**src/rtl/dog_sprite_compositor_if.sv**
```systemverilog
// Pixel-path bundle between the timing/game side and the sprite compositor.
// The master drives pixel position, sync and per-dog sprite buses; the slave returns colour and delayed sync.
interface dog_sprite_compositor_if #(parameter int N = 4);
    logic              frame_tick;
    logic              active;
    logic [9:0]        px;
    logic [8:0]        py;
    logic              hs_in;
    logic              vs_in;
    logic [1:0]        bg_mode;
    logic [N*10-1:0]   posx_bus;
    logic [N*9-1:0]    posy_bus;
    logic [N*8-1:0]    hits_bus;
    logic [N*3-1:0]    col_bus;
    logic [2:0]        vga_r;
    logic [2:0]        vga_g;
    logic [1:0]        vga_b;
    logic              hs_out;
    logic              vs_out;

    modport master (
        output frame_tick, active, px, py, hs_in, vs_in, bg_mode,
               posx_bus, posy_bus, hits_bus, col_bus,
        input  vga_r, vga_g, vga_b, hs_out, vs_out
    );

    modport slave (
        input  frame_tick, active, px, py, hs_in, vs_in, bg_mode,
               posx_bus, posy_bus, hits_bus, col_bus,
        output vga_r, vga_g, vga_b, hs_out, vs_out
    );
endinterface

```
**src/rtl/dog_sprite_compositor.sv**
```systemverilog
// N-dog sprite compositor: per-frame shadowed sprite state, damage blink, and a
// two-stage overlap/compositing pipeline with sync delayed to match colour.
module dog_sprite_compositor #(
    parameter int   N            = 4,
    parameter int   BOX_W        = 48,
    parameter int   BOX_H        = 32,
    parameter int   BAR_W        = 6,
    parameter int   BLINK_FRAMES = 8,
    parameter logic SYNC_IDLE    = 1'b1
) (
    input logic                  clk,
    input logic                  rst,
    dog_sprite_compositor_if.slave vif
);

    logic [9:0] sh_x      [N];
    logic [8:0] sh_y      [N];
    logic [7:0] sh_hits   [N];
    logic [2:0] sh_col    [N];
    logic [3:0] blink_cnt [N];
    logic       shadow_valid;

    logic [N-1:0] s1_box;
    logic [N-1:0] s1_bar;
    logic [N-1:0] s1_blink;
    logic [2:0]   s1_col [N];
    logic         s1_active;
    logic         s1_hs;
    logic         s1_vs;
    logic [1:0]   s1_bg;
    logic [4:0]   s1_pxh;
    logic [3:0]   s1_pyh;

    logic [2:0] mix_r;
    logic [2:0] mix_g;
    logic [1:0] mix_b;

    // Widened compares so a box near the right/bottom edge never wraps to 0.
    function automatic logic box_test(input logic [9:0] xp, input logic [8:0] yp,
                                      input logic [9:0] x0, input logic [8:0] y0);
        return (xp >= x0) && ({1'b0, xp} < ({1'b0, x0} + 11'(BOX_W)))
            && (yp >= y0) && ({1'b0, yp} < ({1'b0, y0} + 10'(BOX_H)));
    endfunction

    function automatic logic bar_test(input logic [9:0] xp, input logic [8:0] yp,
                                      input logic [9:0] x0, input logic [8:0] y0,
                                      input logic [7:0] hits);
        logic [13:0] prod;
        logic [5:0]  h;
        prod = 14'(hits) * 14'(BOX_H);
        h    = prod[13:8];
        return (xp >= x0) && ({1'b0, xp} < ({1'b0, x0} + 11'(BAR_W)))
            && (yp < y0) && (({1'b0, yp} + 10'(h)) >= {1'b0, y0});
    endfunction

    always_ff @(posedge clk or posedge rst) begin
        if (rst) begin
            shadow_valid <= 1'b0;
            for (int i = 0; i < N; i++) begin
                sh_x[i]      <= '0;
                sh_y[i]      <= '0;
                sh_hits[i]   <= '0;
                sh_col[i]    <= '0;
                blink_cnt[i] <= '0;
            end
        end else if (vif.frame_tick) begin
            shadow_valid <= 1'b1;
            for (int i = 0; i < N; i++) begin
                sh_x[i]    <= vif.posx_bus[10*i +: 10];
                sh_y[i]    <= vif.posy_bus[9*i +: 9];
                sh_hits[i] <= vif.hits_bus[8*i +: 8];
                sh_col[i]  <= vif.col_bus[3*i +: 3];
                if (vif.hits_bus[8*i +: 8] > sh_hits[i])
                    blink_cnt[i] <= 4'(BLINK_FRAMES);
                else if (blink_cnt[i] != 4'd0)
                    blink_cnt[i] <= blink_cnt[i] - 4'd1;
            end
        end
    end

    always_ff @(posedge clk or posedge rst) begin
        if (rst) begin
            s1_box    <= '0;
            s1_bar    <= '0;
            s1_blink  <= '0;
            s1_active <= 1'b0;
            s1_hs     <= SYNC_IDLE;
            s1_vs     <= SYNC_IDLE;
            s1_bg     <= '0;
            s1_pxh    <= '0;
            s1_pyh    <= '0;
            for (int i = 0; i < N; i++) s1_col[i] <= '0;
        end else begin
            for (int i = 0; i < N; i++) begin
                s1_box[i]   <= shadow_valid && box_test(vif.px, vif.py, sh_x[i], sh_y[i]);
                s1_bar[i]   <= shadow_valid && bar_test(vif.px, vif.py, sh_x[i], sh_y[i], sh_hits[i]);
                s1_blink[i] <= (blink_cnt[i] != 4'd0) && blink_cnt[i][0];
                s1_col[i]   <= sh_col[i];
            end
            s1_active <= vif.active;
            s1_hs     <= vif.hs_in;
            s1_vs     <= vif.vs_in;
            s1_bg     <= vif.bg_mode;
            s1_pxh    <= vif.px[9:5];
            s1_pyh    <= vif.py[8:5];
        end
    end

    // Later assignments override earlier ones: background, boxes by index, bars, blanking.
    always_comb begin
        mix_r = 3'b000;
        mix_g = 3'b000;
        mix_b = 2'b00;
        case (s1_bg)
            2'd0: begin
                mix_r = s1_pxh[4:2];
                mix_g = s1_pyh[3:1];
                mix_b = {s1_pxh[1] ^ s1_pyh[1], s1_pxh[0] ^ s1_pyh[0]};
            end
            2'd2: begin
                if (s1_pxh[0] ^ s1_pyh[0]) begin
                    mix_r = 3'b111;
                    mix_g = 3'b111;
                    mix_b = 2'b11;
                end
            end
            2'd3: mix_b = 2'b11;
            default: ;
        endcase
        for (int i = 0; i < N; i++) begin
            if (s1_box[i]) begin
                if (s1_blink[i]) begin
                    mix_r = 3'b111;
                    mix_g = 3'b111;
                    mix_b = 2'b11;
                end else begin
                    mix_r = {s1_col[i][2], s1_col[i][2], s1_col[i][1]};
                    mix_g = {s1_col[i][1], s1_col[i][1], s1_col[i][0]};
                    mix_b = {s1_col[i][0], s1_col[i][1]};
                end
            end
        end
        if (|s1_bar) begin
            mix_r = 3'b111;
            mix_g = 3'b000;
            mix_b = 2'b00;
        end
        if (!s1_active) begin
            mix_r = 3'b000;
            mix_g = 3'b000;
            mix_b = 2'b00;
        end
    end

    always_ff @(posedge clk or posedge rst) begin
        if (rst) begin
            vif.vga_r  <= '0;
            vif.vga_g  <= '0;
            vif.vga_b  <= '0;
            vif.hs_out <= SYNC_IDLE;
            vif.vs_out <= SYNC_IDLE;
        end else begin
            vif.vga_r  <= mix_r;
            vif.vga_g  <= mix_g;
            vif.vga_b  <= mix_b;
            vif.hs_out <= s1_hs;
            vif.vs_out <= s1_vs;
        end
    end

endmodule

```
**src/flat_wrapper.sv**
```systemverilog
// flat-port wrapper written by rule: the top's interface ports become plain ports
module dog_sprite_compositor_flat 
#(
    parameter int   N            = 4,
    parameter int   BOX_W        = 48,
    parameter int   BOX_H        = 32,
    parameter int   BAR_W        = 6,
    parameter int   BLINK_FRAMES = 8,
    parameter logic SYNC_IDLE    = 1'b1
)
  (clk, rst, vif_frame_tick, vif_active, vif_px, vif_py, vif_hs_in, vif_vs_in, vif_bg_mode, vif_posx_bus, vif_posy_bus, vif_hits_bus, vif_col_bus, vif_vga_r, vif_vga_g, vif_vga_b, vif_hs_out, vif_vs_out);
  dog_sprite_compositor_if #(.N(N)) vif_i ();
  input logic clk;
  input logic rst;
  input wire logic [$bits(vif_i.frame_tick)-1:0] vif_frame_tick;
  input wire logic [$bits(vif_i.active)-1:0] vif_active;
  input wire logic [$bits(vif_i.px)-1:0] vif_px;
  input wire logic [$bits(vif_i.py)-1:0] vif_py;
  input wire logic [$bits(vif_i.hs_in)-1:0] vif_hs_in;
  input wire logic [$bits(vif_i.vs_in)-1:0] vif_vs_in;
  input wire logic [$bits(vif_i.bg_mode)-1:0] vif_bg_mode;
  input wire logic [$bits(vif_i.posx_bus)-1:0] vif_posx_bus;
  input wire logic [$bits(vif_i.posy_bus)-1:0] vif_posy_bus;
  input wire logic [$bits(vif_i.hits_bus)-1:0] vif_hits_bus;
  input wire logic [$bits(vif_i.col_bus)-1:0] vif_col_bus;
  output wire logic [$bits(vif_i.vga_r)-1:0] vif_vga_r;
  output wire logic [$bits(vif_i.vga_g)-1:0] vif_vga_g;
  output wire logic [$bits(vif_i.vga_b)-1:0] vif_vga_b;
  output wire logic [$bits(vif_i.hs_out)-1:0] vif_hs_out;
  output wire logic [$bits(vif_i.vs_out)-1:0] vif_vs_out;
  assign vif_i.frame_tick = vif_frame_tick;
  assign vif_i.active = vif_active;
  assign vif_i.px = vif_px;
  assign vif_i.py = vif_py;
  assign vif_i.hs_in = vif_hs_in;
  assign vif_i.vs_in = vif_vs_in;
  assign vif_i.bg_mode = vif_bg_mode;
  assign vif_i.posx_bus = vif_posx_bus;
  assign vif_i.posy_bus = vif_posy_bus;
  assign vif_i.hits_bus = vif_hits_bus;
  assign vif_i.col_bus = vif_col_bus;
  assign vif_vga_r = vif_i.vga_r;
  assign vif_vga_g = vif_i.vga_g;
  assign vif_vga_b = vif_i.vga_b;
  assign vif_hs_out = vif_i.hs_out;
  assign vif_vs_out = vif_i.vs_out;
  dog_sprite_compositor #(.N(N), .BOX_W(BOX_W), .BOX_H(BOX_H), .BAR_W(BAR_W), .BLINK_FRAMES(BLINK_FRAMES), .SYNC_IDLE(SYNC_IDLE)) u_core (.clk(clk), .rst(rst), .vif(vif_i));
endmodule
```
**config.mk**
```make
export PLATFORM = ihp-sg13g2
export DESIGN_NAME = dog_sprite_compositor_flat
export DESIGN_NICKNAME = d
export VERILOG_FILES = /design/src/rtl/dog_sprite_compositor_if.sv /design/src/rtl/dog_sprite_compositor.sv /design/src/flat_wrapper.sv
export SDC_FILE = /design/constraint.sdc
export NUM_CORES = 1
export LEC_CHECK = 0
export ABC_AREA = 1
export BUFFER_PORTS_ARGS = -buffer_cell sg13g2_buf_4
export CAP_MARGIN = 10
export CORE_ASPECT_RATIO = 2
export CORE_UTILIZATION = 50
export DETAILED_ROUTE_END_ITERATION = 12
export MAX_ROUTING_LAYER = Metal4
export PLACE_DENSITY_LB_ADDON = 0.15
export RECOVER_POWER = 25
export SETUP_SLACK_MARGIN = 0.1
export SLEW_MARGIN = 5
export SYNTH_ARGS = -nofsm -noshare
export SYNTH_HDL_FRONTEND = slang
export SYNTH_SLANG_ARGS = --single-unit
```
**constraint.sdc**
```tcl
create_clock -name clk -period 10.7 [get_ports clk]
set_input_delay 1.07 -clock clk [delete_from_list [all_inputs] [get_ports clk]]
set_output_delay 1.07 -clock clk [all_outputs]
set_load 0.02 [all_outputs]
```
---- Word level (Yosys, flattened, before mapping) ----
Cells that the tools add are included.
storage, ports and cells
  input port bits ......................... 147
  flip-flop bits (word level) ............. 185
  word-level logic and storage cells ...... 188
  output and inout port bits .............. 10
operators by class
  eq/ne operators ......................... 2
  add/subtract/negate cells ............... 20
  order comparisons ....................... 32
  bitwise logic cells ..................... 2
  multiplexer cells ....................... 43
  reductions and logical operators ........ 50
operators with widths
  operator                 number
  $lt A10 B11 Y1           8
  $mux W3                  21
  $add A10 B3 Y11 const B  4
  $add A10 B6 Y11 const B  4
  $add A9 B5 Y10           4
  $add A9 B6 Y10 const B   4
  $ge A10 B10 Y1           4
  $ge A10 B9 Y1            4
  $lt A9 B10 Y1            4
  $ge A9 B9 Y1             4
  $logic_and A1 B1 Y1      36
  $lt A9 B9 Y1             4
  $gt A8 B8 Y1             4
  $mux W4                  8
  $mux W2                  11
  $reduce_bool A4 Y1       4
  $sub A4 B1 Y4 const B    4
  $pmux W3 S2              2
  $reduce_and A2 Y1        4
  $reduce_bool A2 Y1       4
  $pmux W2 S3              1
  $eq A2 B2 Y1 const B     2
  $reduce_or A4 Y1         1
  $logic_not A2 Y1         1
  $xor A1 B1 Y1            2

---- Longest topological paths before layout ----
Gate-level depths: netlist of the first run.
  word-level depth ........................ 9
  mapped depth ............................ 17
  mapped depth without buffers ............ 16

---- Least setup slack after synthesis of the first run ----
Ideal clock, no wire load.
  path type ............................... in2reg
  start ................................... input vif_py[0]
  end ..................................... register u_core.s1_bar[1]
  data required time ...................... 10.578 ns
  cell stages on the path ................. 13
  setup slack ............................. 8.478 ns
  setup time .............................. 0.122 ns
  arrival time ............................ 2.100 ns
  buffers on the path ..................... 1
  cell sequence ........................... buf_16 -> nand2_2 -> o21ai_1 -> nand2_2 -> nand3_1 -> nand3_1 -> nand2_2 -> nand3_1 -> nand3_1 -> nor2b_1 -> nand2_2 -> nand2_2 -> a21oi_2
on the way
  cells in the longest elaborated chain, start to end .. 4
  elaborated cells on any way between the ends .. 6
  classes of those cells .................. add/sub: 1; order compare: 2; reduce/logical: 3
RTL lines
  item                                                         line                         source
  start, declared                                              flat_wrapper.sv:18           input wire logic [$bits(vif_i.py)-1:0] vif_py;
  $add A9 B5 Y10 / $lt A9 B9 Y1 (equally long branches)        dog_sprite_compositor.sv:53  && (yp < y0) && (({1'b0, yp} + 10'(h)) >= {1'b0, y0});
  $ge A10 B9 Y1 / $logic_and A1 B1 Y1 (equally long branches)  dog_sprite_compositor.sv:53
  $logic_and A1 B1 Y1 *                                        dog_sprite_compositor.sv:53
  $logic_and A1 B1 Y1 *                                        dog_sprite_compositor.sv:96  s1_bar[i] <= shadow_valid && bar_test(vif.px, vif.py, sh_x[i], sh_y[i], sh_hits[i]);
  end signal, assigned by index                                dog_sprite_compositor.sv:96
  end, declared                                                dog_sprite_compositor.sv:24  logic [N-1:0] s1_bar;
Mark *: on every way between the ends. The rest lies on a longest branch, timed or not.
A chain may end at the register's enable or synchronous reset.

---- Worst setup path in the final report of the first run ----
  start ................................... input vif_frame_tick
  end ..................................... register u_core.sh_y[35] in the netlist's numbering
RTL lines
  item                           line                         source
  start, declared                flat_wrapper.sv:15           input wire logic [$bits(vif_i.frame_tick)-1:0] vif_frame_tick;
  end signal, assigned by index  dog_sprite_compositor.sv:70  sh_y[i] <= vif.posy_bus[9*i +: 9];
  end, declared                  dog_sprite_compositor.sv:17  logic [8:0] sh_y [N];
No word-level cell between the ends.

==> results.tsv, run 1 <==
stage	metric	value	unit
global_routing	gr-usage-all-layers	0.1414	
floorplan	ios	157	
critical_path	reg2reg_depth	13	
sta	slew_headroom	0.7750	
critical_path	cp.depth	10	
sta	fmax	381.2	MHz
global_routing	grt_pass1_vias	10960	
detailed_routing	top_layer	Metal4	
sta	finClkSkew	23.62	ps
clock_network	numCtsBuffers	49	
sta	finalSetupViolCount	0	
detailed_routing	initialDrtViolationCount	797	
clock_network	cts-root-buf	buf_16	
cells_and_area	areaGrowthSynthToFinish	20.95	%
critical_path	start_kind	input pin	
clock_network	hold_buffers	0	
synthesis	synthTopCellsByArea	dfrbpq_1, nand2_1, o21ai_1	
synthesis	ys_ff_latch	185	
hold_path	hold_path_class	flop to flop	
sta	drv_fanout	1	
critical_path	required	10860	ps
global_routing	grt_remaining_overflow	0	
synthesis	syn_nets	1754	
pwr	p_per_area	89.89	mW/mm^2
flow_run	cap_violations	0	
global_routing	grt_first_pass_wirelength	70240	microns
critical_path	crit_top_cell	buf_1	
clock_network	post_cts_resized	0	
pwr	power	0.002334	W
sta	tightest_slew	564.3	ps
critical_path	critical_path.top_delay_family	buffers and inverters	
synthesis	netlist_area	0.02147	sq mm
floorplan	die-area	0.05955	sq mm
critical_path	crit_buf_inv	9	
detailed_routing	dr_total_vias	11190	
critical_path	worstSetupEndpointType	flop	
synthesis	yosys_warnings	1	
global_routing	grt_start_max_net_pins	17	
detailed_routing	drc	0	
critical_path	max_stage_delay	200	ps
outcome	outcome	finished with violations	
clock_network	clk_path_buf_depth	3	
detailed_routing	first_pass_iters	5	
synthesis	synth.most_common_cell	nand2_1	
clock_network	post_cts.repair.setup_buffers	0	
detailed_routing	via_per_inst	6.054	
floorplan	fp.coreArea	0.04247	sq mm
detailed_routing	wl_metal2	25260	microns
cells_and_area	multi_input_comb_area	0.01063	sq mm
cells_and_area	drive_above_1_share	0.1212	
floorplan	tapCellCount	0	
cells_and_area	final_cells	1849	
synthesis	yosys.area.top_type	dfrbpq_1	
critical_path	crit_type	input pin to flop	
pwr	peakVddDrop	0.001984	V
sta	tns	0	ps
clock_network	path_clk_slew	20	ps
synthesis	synth_commonest_cells	nand2_1, inv_1, o21ai_1	
sta	slew_violations	0	
detailed_routing	postRouteAntennaNets	0	
detailed_routing	wl_per_cell	24.13	microns
cells_and_area	fin_nets	1990	
detailed_routing	wl	44610	microns
floorplan	start_util	0.5055	
critical_path	critical_path.cell_chain	dlygate4sd2_1, buf_1, buf_1, buf_1, buf_1, buf_1, buf_1, buf_1, buf_1, o21ai_1	
place	port-buffer-count	156	
detailed_routing	wl_metal4	2445	microns
place	routabilityCongestion	0.6534	
global_routing	antenna_found_initial	1	
synthesis	synth_top_area_share	0.4222	
place	dpl.hpwl	36400	microns
clock_network	clkLatencyLatePin	300	ps
pwr	leakagePower	1203	nW
clock_network	cts_sinks	185	
synthesis	ys_seq_area_frac	0.4222	
sta	period_needed	2623	ps
synthesis	synth-main-ff-cell	dfrbpq_1	
cells_and_area	fill_cells	2303	
critical_path	crit_path_top_delay_cell	buf_1	
sta	rsz0062_at_grt	no	
floorplan	die_y	328.1	microns
critical_path	critPathArrivalTime	2790	ps
clock_network	cts_tree	built	
synthesis	postSynthCellCount	1607	
clock_network	htreeDepth	5	
synthesis	syn_avg_cell_area	13.36	sq um
floorplan	die_width	181.5	microns
detailed_routing	wl_metal3	16900	microns
floorplan	num_rows	77	
outcome	violations	fanout limit	
hold_path	hold-path-cell-count	0	
critical_path	crit_fanout	8	
synthesis	synth_cell_types	30	
sta	hold_viol	0	
place	dpl.cell_count	1792	
cells_and_area	seq_area	0.009063	sq mm
sta	post-route-period-util	0.2452	
worst register-to-register path: stages (launching register included):
cell and delay, ps:
dfrbpq_1 230, inv_1 70, nor2_1 100, nand2_1 120, nor2_2 120, xnor2_1 140
nor2_1 70, a21oi_1 70, nand2_1 80, nand2_1 70, nand2_1 60, o21ai_1 110
nand3_1 170, a21oi_2 80
sequential cells by signal (all words and copies together), names as in the netlist, 5 cells and up:
register / count
u_core.sh_x: 40
u_core.sh_col: 12
u_core.sh_hits: 32
u_core.sh_y: 36
u_core.blink_cnt: 16
u_core.s1_pxh: 5
u_core.s1_col: 12
logic make-up after synthesis:
logic type             count (synthesis)  share of synthesized area
flip-flops                           185                     0.4222
XOR/XNOR                              82                    0.05545
AO/OA/AOI/OAI                        406                     0.1861
AND/OR/NAND/NOR                      648                     0.2366
multiplexers                          20                    0.01690
buffers and inverters                266                    0.08283
area by class of cell:
class / instances / share of cell area
multi-input combinational: 1156 / 0.4093
antenna: 1 / 0.0002096
inverter: 193 / 0.04067
sequential: 185 / 0.3490
timing repair buffer: 258 / 0.1138
clock inverter: 7 / 0.001467
clock buffer: 49 / 0.08559
power by group:
part | switching [W] | internal [W] | total (W)
Clock | 0.000257 | 0.000665 | 0.000923
Sequential | 0.0000424 | 0.00103 | 0.00107
Combinational | 0.000191 | 0.000148 | 0.000338
final timing paths:
path | from | end | slack [ps]
min | u_core.s1_hs | u_core.vif.hs_out | 190
max in group asynchronous | rst | u_core.sh_y[32] | 8300
max | vif_frame_tick | u_core.sh_y[35] | 8080
min reg2reg | u_core.s1_hs | u_core.vif.hs_out | 190
min in group asynchronous | rst | u_core.sh_hits[8] | 1170
max reg2reg | u_core.sh_x[23] | u_core.s1_bar[1] | 9080
metal layers:
metal	global-route usage	vias up
Metal5	-	-
Metal4	0.006200	0
Metal1	-	5907
Metal2	0.2850	4980
Metal3	0.1350	306
through the flow:
step	area (sq um)	hold WS, ps	util	setup slack [ps]
after global placement	23750	187.9	0.5593	7949
final	25970	193.3	0.6114	8077
after CTS	26010	196.2	0.6125	8195
after detailed placement	23750	190.5	0.5593	7874
after global routing	25970	182.9	0.6114	7859
after floorplan	21470	183.6	-	6282
cells in the final DEF (no fill, tap or decap), types with 15 or more instances in the layout:
master | netlist | final
xnor2_1 | 64 | 64
nand3_1 | 63 | 63
a21o_1 | 29 | 29
nand2_1 | 355 | 355
mux2_1 | 20 | 20
inv_1 | 190 | 197
nand2_2 | 22 | 22
xor2_1 | 18 | 18
dfrbpq_1 | 185 | 185
buf_1 | 54 | 109
nor2b_1 | 15 | 15
a21oi_1 | 98 | 98
buf_16 | 1 | 49
buf_4 | 9 | 140
nand2b_1 | 38 | 38
o21ai_1 | 186 | 186
a22oi_1 | 82 | 82
nor2_1 | 128 | 128
No activity file was read; power rests on OpenSTA's default activity.
==> inputs of run 2 (changes only) <==
--- a/config.mk
+++ b/config.mk
@@ -5,7 +5,7 @@
 export SDC_FILE = /design/constraint.sdc
 export NUM_CORES = 1
 export LEC_CHECK = 0
-export ABC_AREA = 1
+export ABC_AREA = 0
 export BUFFER_PORTS_ARGS = -buffer_cell sg13g2_buf_4
 export CAP_MARGIN = 10
 export CORE_ASPECT_RATIO = 2
==> constraint.sdc (replaced) <==
create_clock -name clk -period 2.3 [get_ports clk]
set_input_delay 0.23 -clock clk [delete_from_list [all_inputs] [get_ports clk]]
set_output_delay 0.23 -clock clk [all_outputs]
set_load 0.02 [all_outputs]
==> run 2 against run 1 <==
The run still ends with fanout limit unresolved. Utilization down 2.2 points. Setup slack worse by 7800 ps. Sequential share of layout area down 2.3 points. Highest routed layer unchanged.
==> results.tsv, run 2 <==
stage	metric	value	unit
synthesis	synthSimpleGateAreaFrac	0.2331	
critical_path	crit_fanout	6	
floorplan	die_y	344.2	microns
sta	layout_setup_ws	288.9	ps
pwr	seq_power_share	0.453	
critical_path	timing.rr.start	u_core.sh_hits[27]	
detailed_routing	initialDrtViolationCount	938	
pwr	p_per_area	402.6	mW/mm^2
clock_network	cts-root-buf	buf_16	
sta	drv_fanout	1	
sta	post-route-period-util	0.8744	
critical_path	reg2reg_depth	11	
global_routing	grt_start_max_net_pins	17	
sta	hold_viol	0	
global_routing	gr-usage-all-layers	0.1529	
clock_network	path_clk_slew	20	ps
sta	tns	0	ps
floorplan	die-area	0.06525	sq mm
synthesis	synthMuxAreaShare	0.05399	
sta	finClkSkew	19.95	ps
pwr	clockPowerShare	0.388	
clock_network	clkLatencyLatePin	310	ps
synthesis	synth_xor_xnor_area_share	0.02126	
floorplan	start_util	0.5065	
synthesis	ys_ff_latch	185	
synthesis	synth-main-ff-cell	dfrbpq_1	
cells_and_area	top_register	u_core.sh_x	
critical_path	start_kind	flop	
flow_run	cap_violations	0	
global_routing	antenna_found_initial	0	
synthesis	syn_avg_cell_area	13.61	sq um
clock_network	post_cts_resized	0	
critical_path	required	2470	ps
pwr	p_switching	0.002491	W
cells_and_area	fill_cells	2635	
critical_path	max_stage_delay	250	ps
sta	slew_violations	0	
synthesis	synth_comb_area_leader	simple AND/OR/NAND/NOR gates	
cells_and_area	drive_above_1_share	0.1058	
critical_path	cp-startpoint	u_core.sh_hits[27]	
place	dpl_worst_slack	131.6	ps
detailed_routing	drc	0	
floorplan	num_rows	81	
sta	finalSetupViolCount	0	
clock_network	numCtsBuffers	49	
sta	hold_ws	97.11	ps
clock_network	cts_tree	built	
clock_network	clk_path_buf_depth	3	
detailed_routing	via_per_inst	6.704	
cells_and_area	layout_commonest_cell	o21ai_1	
sta	fmax	497.2	MHz
synthesis	synth_compound_area_frac	0.2138	
synthesis	synth_commonest_cells	o21ai_1, dfrbpq_1, nand2_1	
critical_path	crit_buf_inv	0	
synthesis	synthTopCellsByArea	dfrbpq_1, o21ai_1, a21oi_1	
critical_path	crit_type	flop to flop	
synthesis	syn_nets	1903	
pwr	switching_share	0.2223	
global_routing	grtUsagemetal2	0.3124	
floorplan	die_width	189.6	microns
place	routabilityCongestion	0.6435	
clock_network	htreeDepth	5	
cells_and_area	biggestRegsByFlops	u_core.sh_x: 40 flops, u_core.sh_y: 36 flops, u_core.sh_hits: 32 flops	
pwr	pwr-share-comb	0.159	
outcome	outcome	finished with violations	
critical_path	cp.depth	11	
cells_and_area	fin_nets	2079	
cells_and_area	largest_register_ffs	40	
synthesis	yosys.area.top_type	dfrbpq_1	
cells_and_area	mostFrequentLayoutCells	o21ai_1, dfrbpq_1, nand2_1, nor2_1, buf_1	
detailed_routing	first_pass_iters	5	
detailed_routing	postRouteAntennaNets	0	
critical_path	critical_path.cell_chain	a21oi_1, a221oi_1, o21ai_1, a21o_1, o21ai_1, and3_1, o21ai_1, o21ai_1, nand4_1, nand4_1, and4_1	
detailed_routing	dr_total_vias	12990	
pwr	leakagePower	1383	nW
floorplan	tapCellCount	0	
critical_path	critical_path.top_delay_family	compound AO/OA/AOI/OAI gates	
sta	rsz0062_at_grt	no	
hold_path	hold_path_class	input pin to flop	
synthesis	synth_top_area_share	0.3793	
outcome	violations	fanout limit	
synthesis	synth.most_common_cell	o21ai_1	
cells_and_area	areaGrowthSynthToFinish	16.44	%
global_routing	grtUsagemetal3	0.1372	
floorplan	ios	157	
sta	tightest_slew	736.9	ps
global_routing	grt_first_pass_wirelength	82950	microns
hold_path	min-delay-start	vif_posy_bus[27]	
cells_and_area	antenna_cells	0	
synthesis	netlist_area	0.02390	sq mm
place	port-buffer-count	156	
floorplan	fp.coreArea	0.04718	sq mm
critical_path	worstSetupEndpointType	flop	
critical_path	critPathArrivalTime	2180	ps
hold_path	hold-path-cell-count	3	
detailed_routing	wl	53750	microns
global_routing	grt.busiest_layer	Metal2	
synthesis	ys_seq_area_frac	0.3793	
critical_path	crit_top_cell	o21ai_1	
synthesis	yosys_warnings	1	
sta	slew_headroom	0.7061	
global_routing	metal4_usage	0.01387	
pwr	peakVddDrop	0.01001	V
sta	period_needed	2011	ps
synthesis	postSynthCellCount	1756	
critical_path	crit_path_top_delay_cell	a221oi_1	
synthesis	synth_cell_types	38	
detailed_routing	wl_per_cell	27.75	microns
place	dpl.hpwl	43430	microns
global_routing	grt_pass1_vias	12260	
pwr	intPower	0.008710	W
clock_network	cts_sinks	185	
global_routing	grt_remaining_overflow	0	
clock_network	post_cts.repair.setup_buffers	0	
## run 2: cell types whose count changed in the layout (fill, tap and decap cells not counted), moves of 53 or more
cell	delta
o21ai_1	+60
nand2_1	-178
inv_1	-82
a221oi_1	+54
nor3_1	+56
a22oi_1	-53
## run 2: power by group through the flow
stage               Combinational [W]  Clock (W)  Sequential [W]
finish                        0.00179    0.00434         0.00507
global route                  0.00199    0.00453         0.00511
CTS                           0.00179    0.00437         0.00507
detailed placement            0.00177          0         0.00510
global placement              0.00173          0         0.00509
floorplan                     0.00142          0         0.00497
## run 2: what timing repair did
action,CTS,global route
hold buffers,7,4
endpoints found under the hold margin,7,4
endpoints found under the setup margin,0,0
## run 2: per-layer routing
metal | wire [microns] | vias to the layer above
Metal1 | - | 6488
Metal4 | 4663 | 0
Metal3 | 19510 | 565
Metal2 | 29580 | 5932
Metal5 | 0 | -
## run 2: cell families after synthesis
logic type | count (synthesis)
simple gates | 661
mux | 71
buf+inv | 295
xor+xnor | 35
flops | 185
compound gates | 509
## run 2: area by class of cell
type / count / area, sq um / area share
clock inverters: 7 / 38.10 / 0.001369
clock buffers: 49 / 2223 / 0.07988
inverters: 109 / 595.1 / 0.02139
multi-input cells: 1276 / 12480 / 0.4485
repair buffers: 311 / 3427 / 0.1232
flip-flops and latches: 185 / 9063 / 0.3257
## run 2: final timing paths
kind	end	slack (ps)
max	u_core.s1_bar[0]	290
min	u_core.sh_y[0]	100
max reg2reg	u_core.s1_bar[0]	290
min reg2reg	u_core.vif.hs_out	190
max in group asynchronous	u_core.sh_y[33]	940
min in group asynchronous	u_core.blink_cnt[8]	580
## run 2: stage by stage
| step | std cells | instance area, sq um | total power (W) | util |
|---|---|---|---|---|
| after floorplan | 1756 | 23900 | 0.006393 | - |
| after CTS | 1933 | 27830 | 0.01123 | 0.5900 |
| after global routing | 1937 | 27820 | 0.01164 | 0.5898 |
| final | 1937 | 27820 | 0.01120 | 0.5898 |
| after global placement | 1870 | 25460 | 0.006821 | 0.5396 |
| after detailed placement | 1870 | 25460 | 0.006864 | 0.5396 |
## run 2: worst min-delay path, stage by stage
cell and delay (ps):
buf_4 60, nand2_1 30, o21ai_1 40
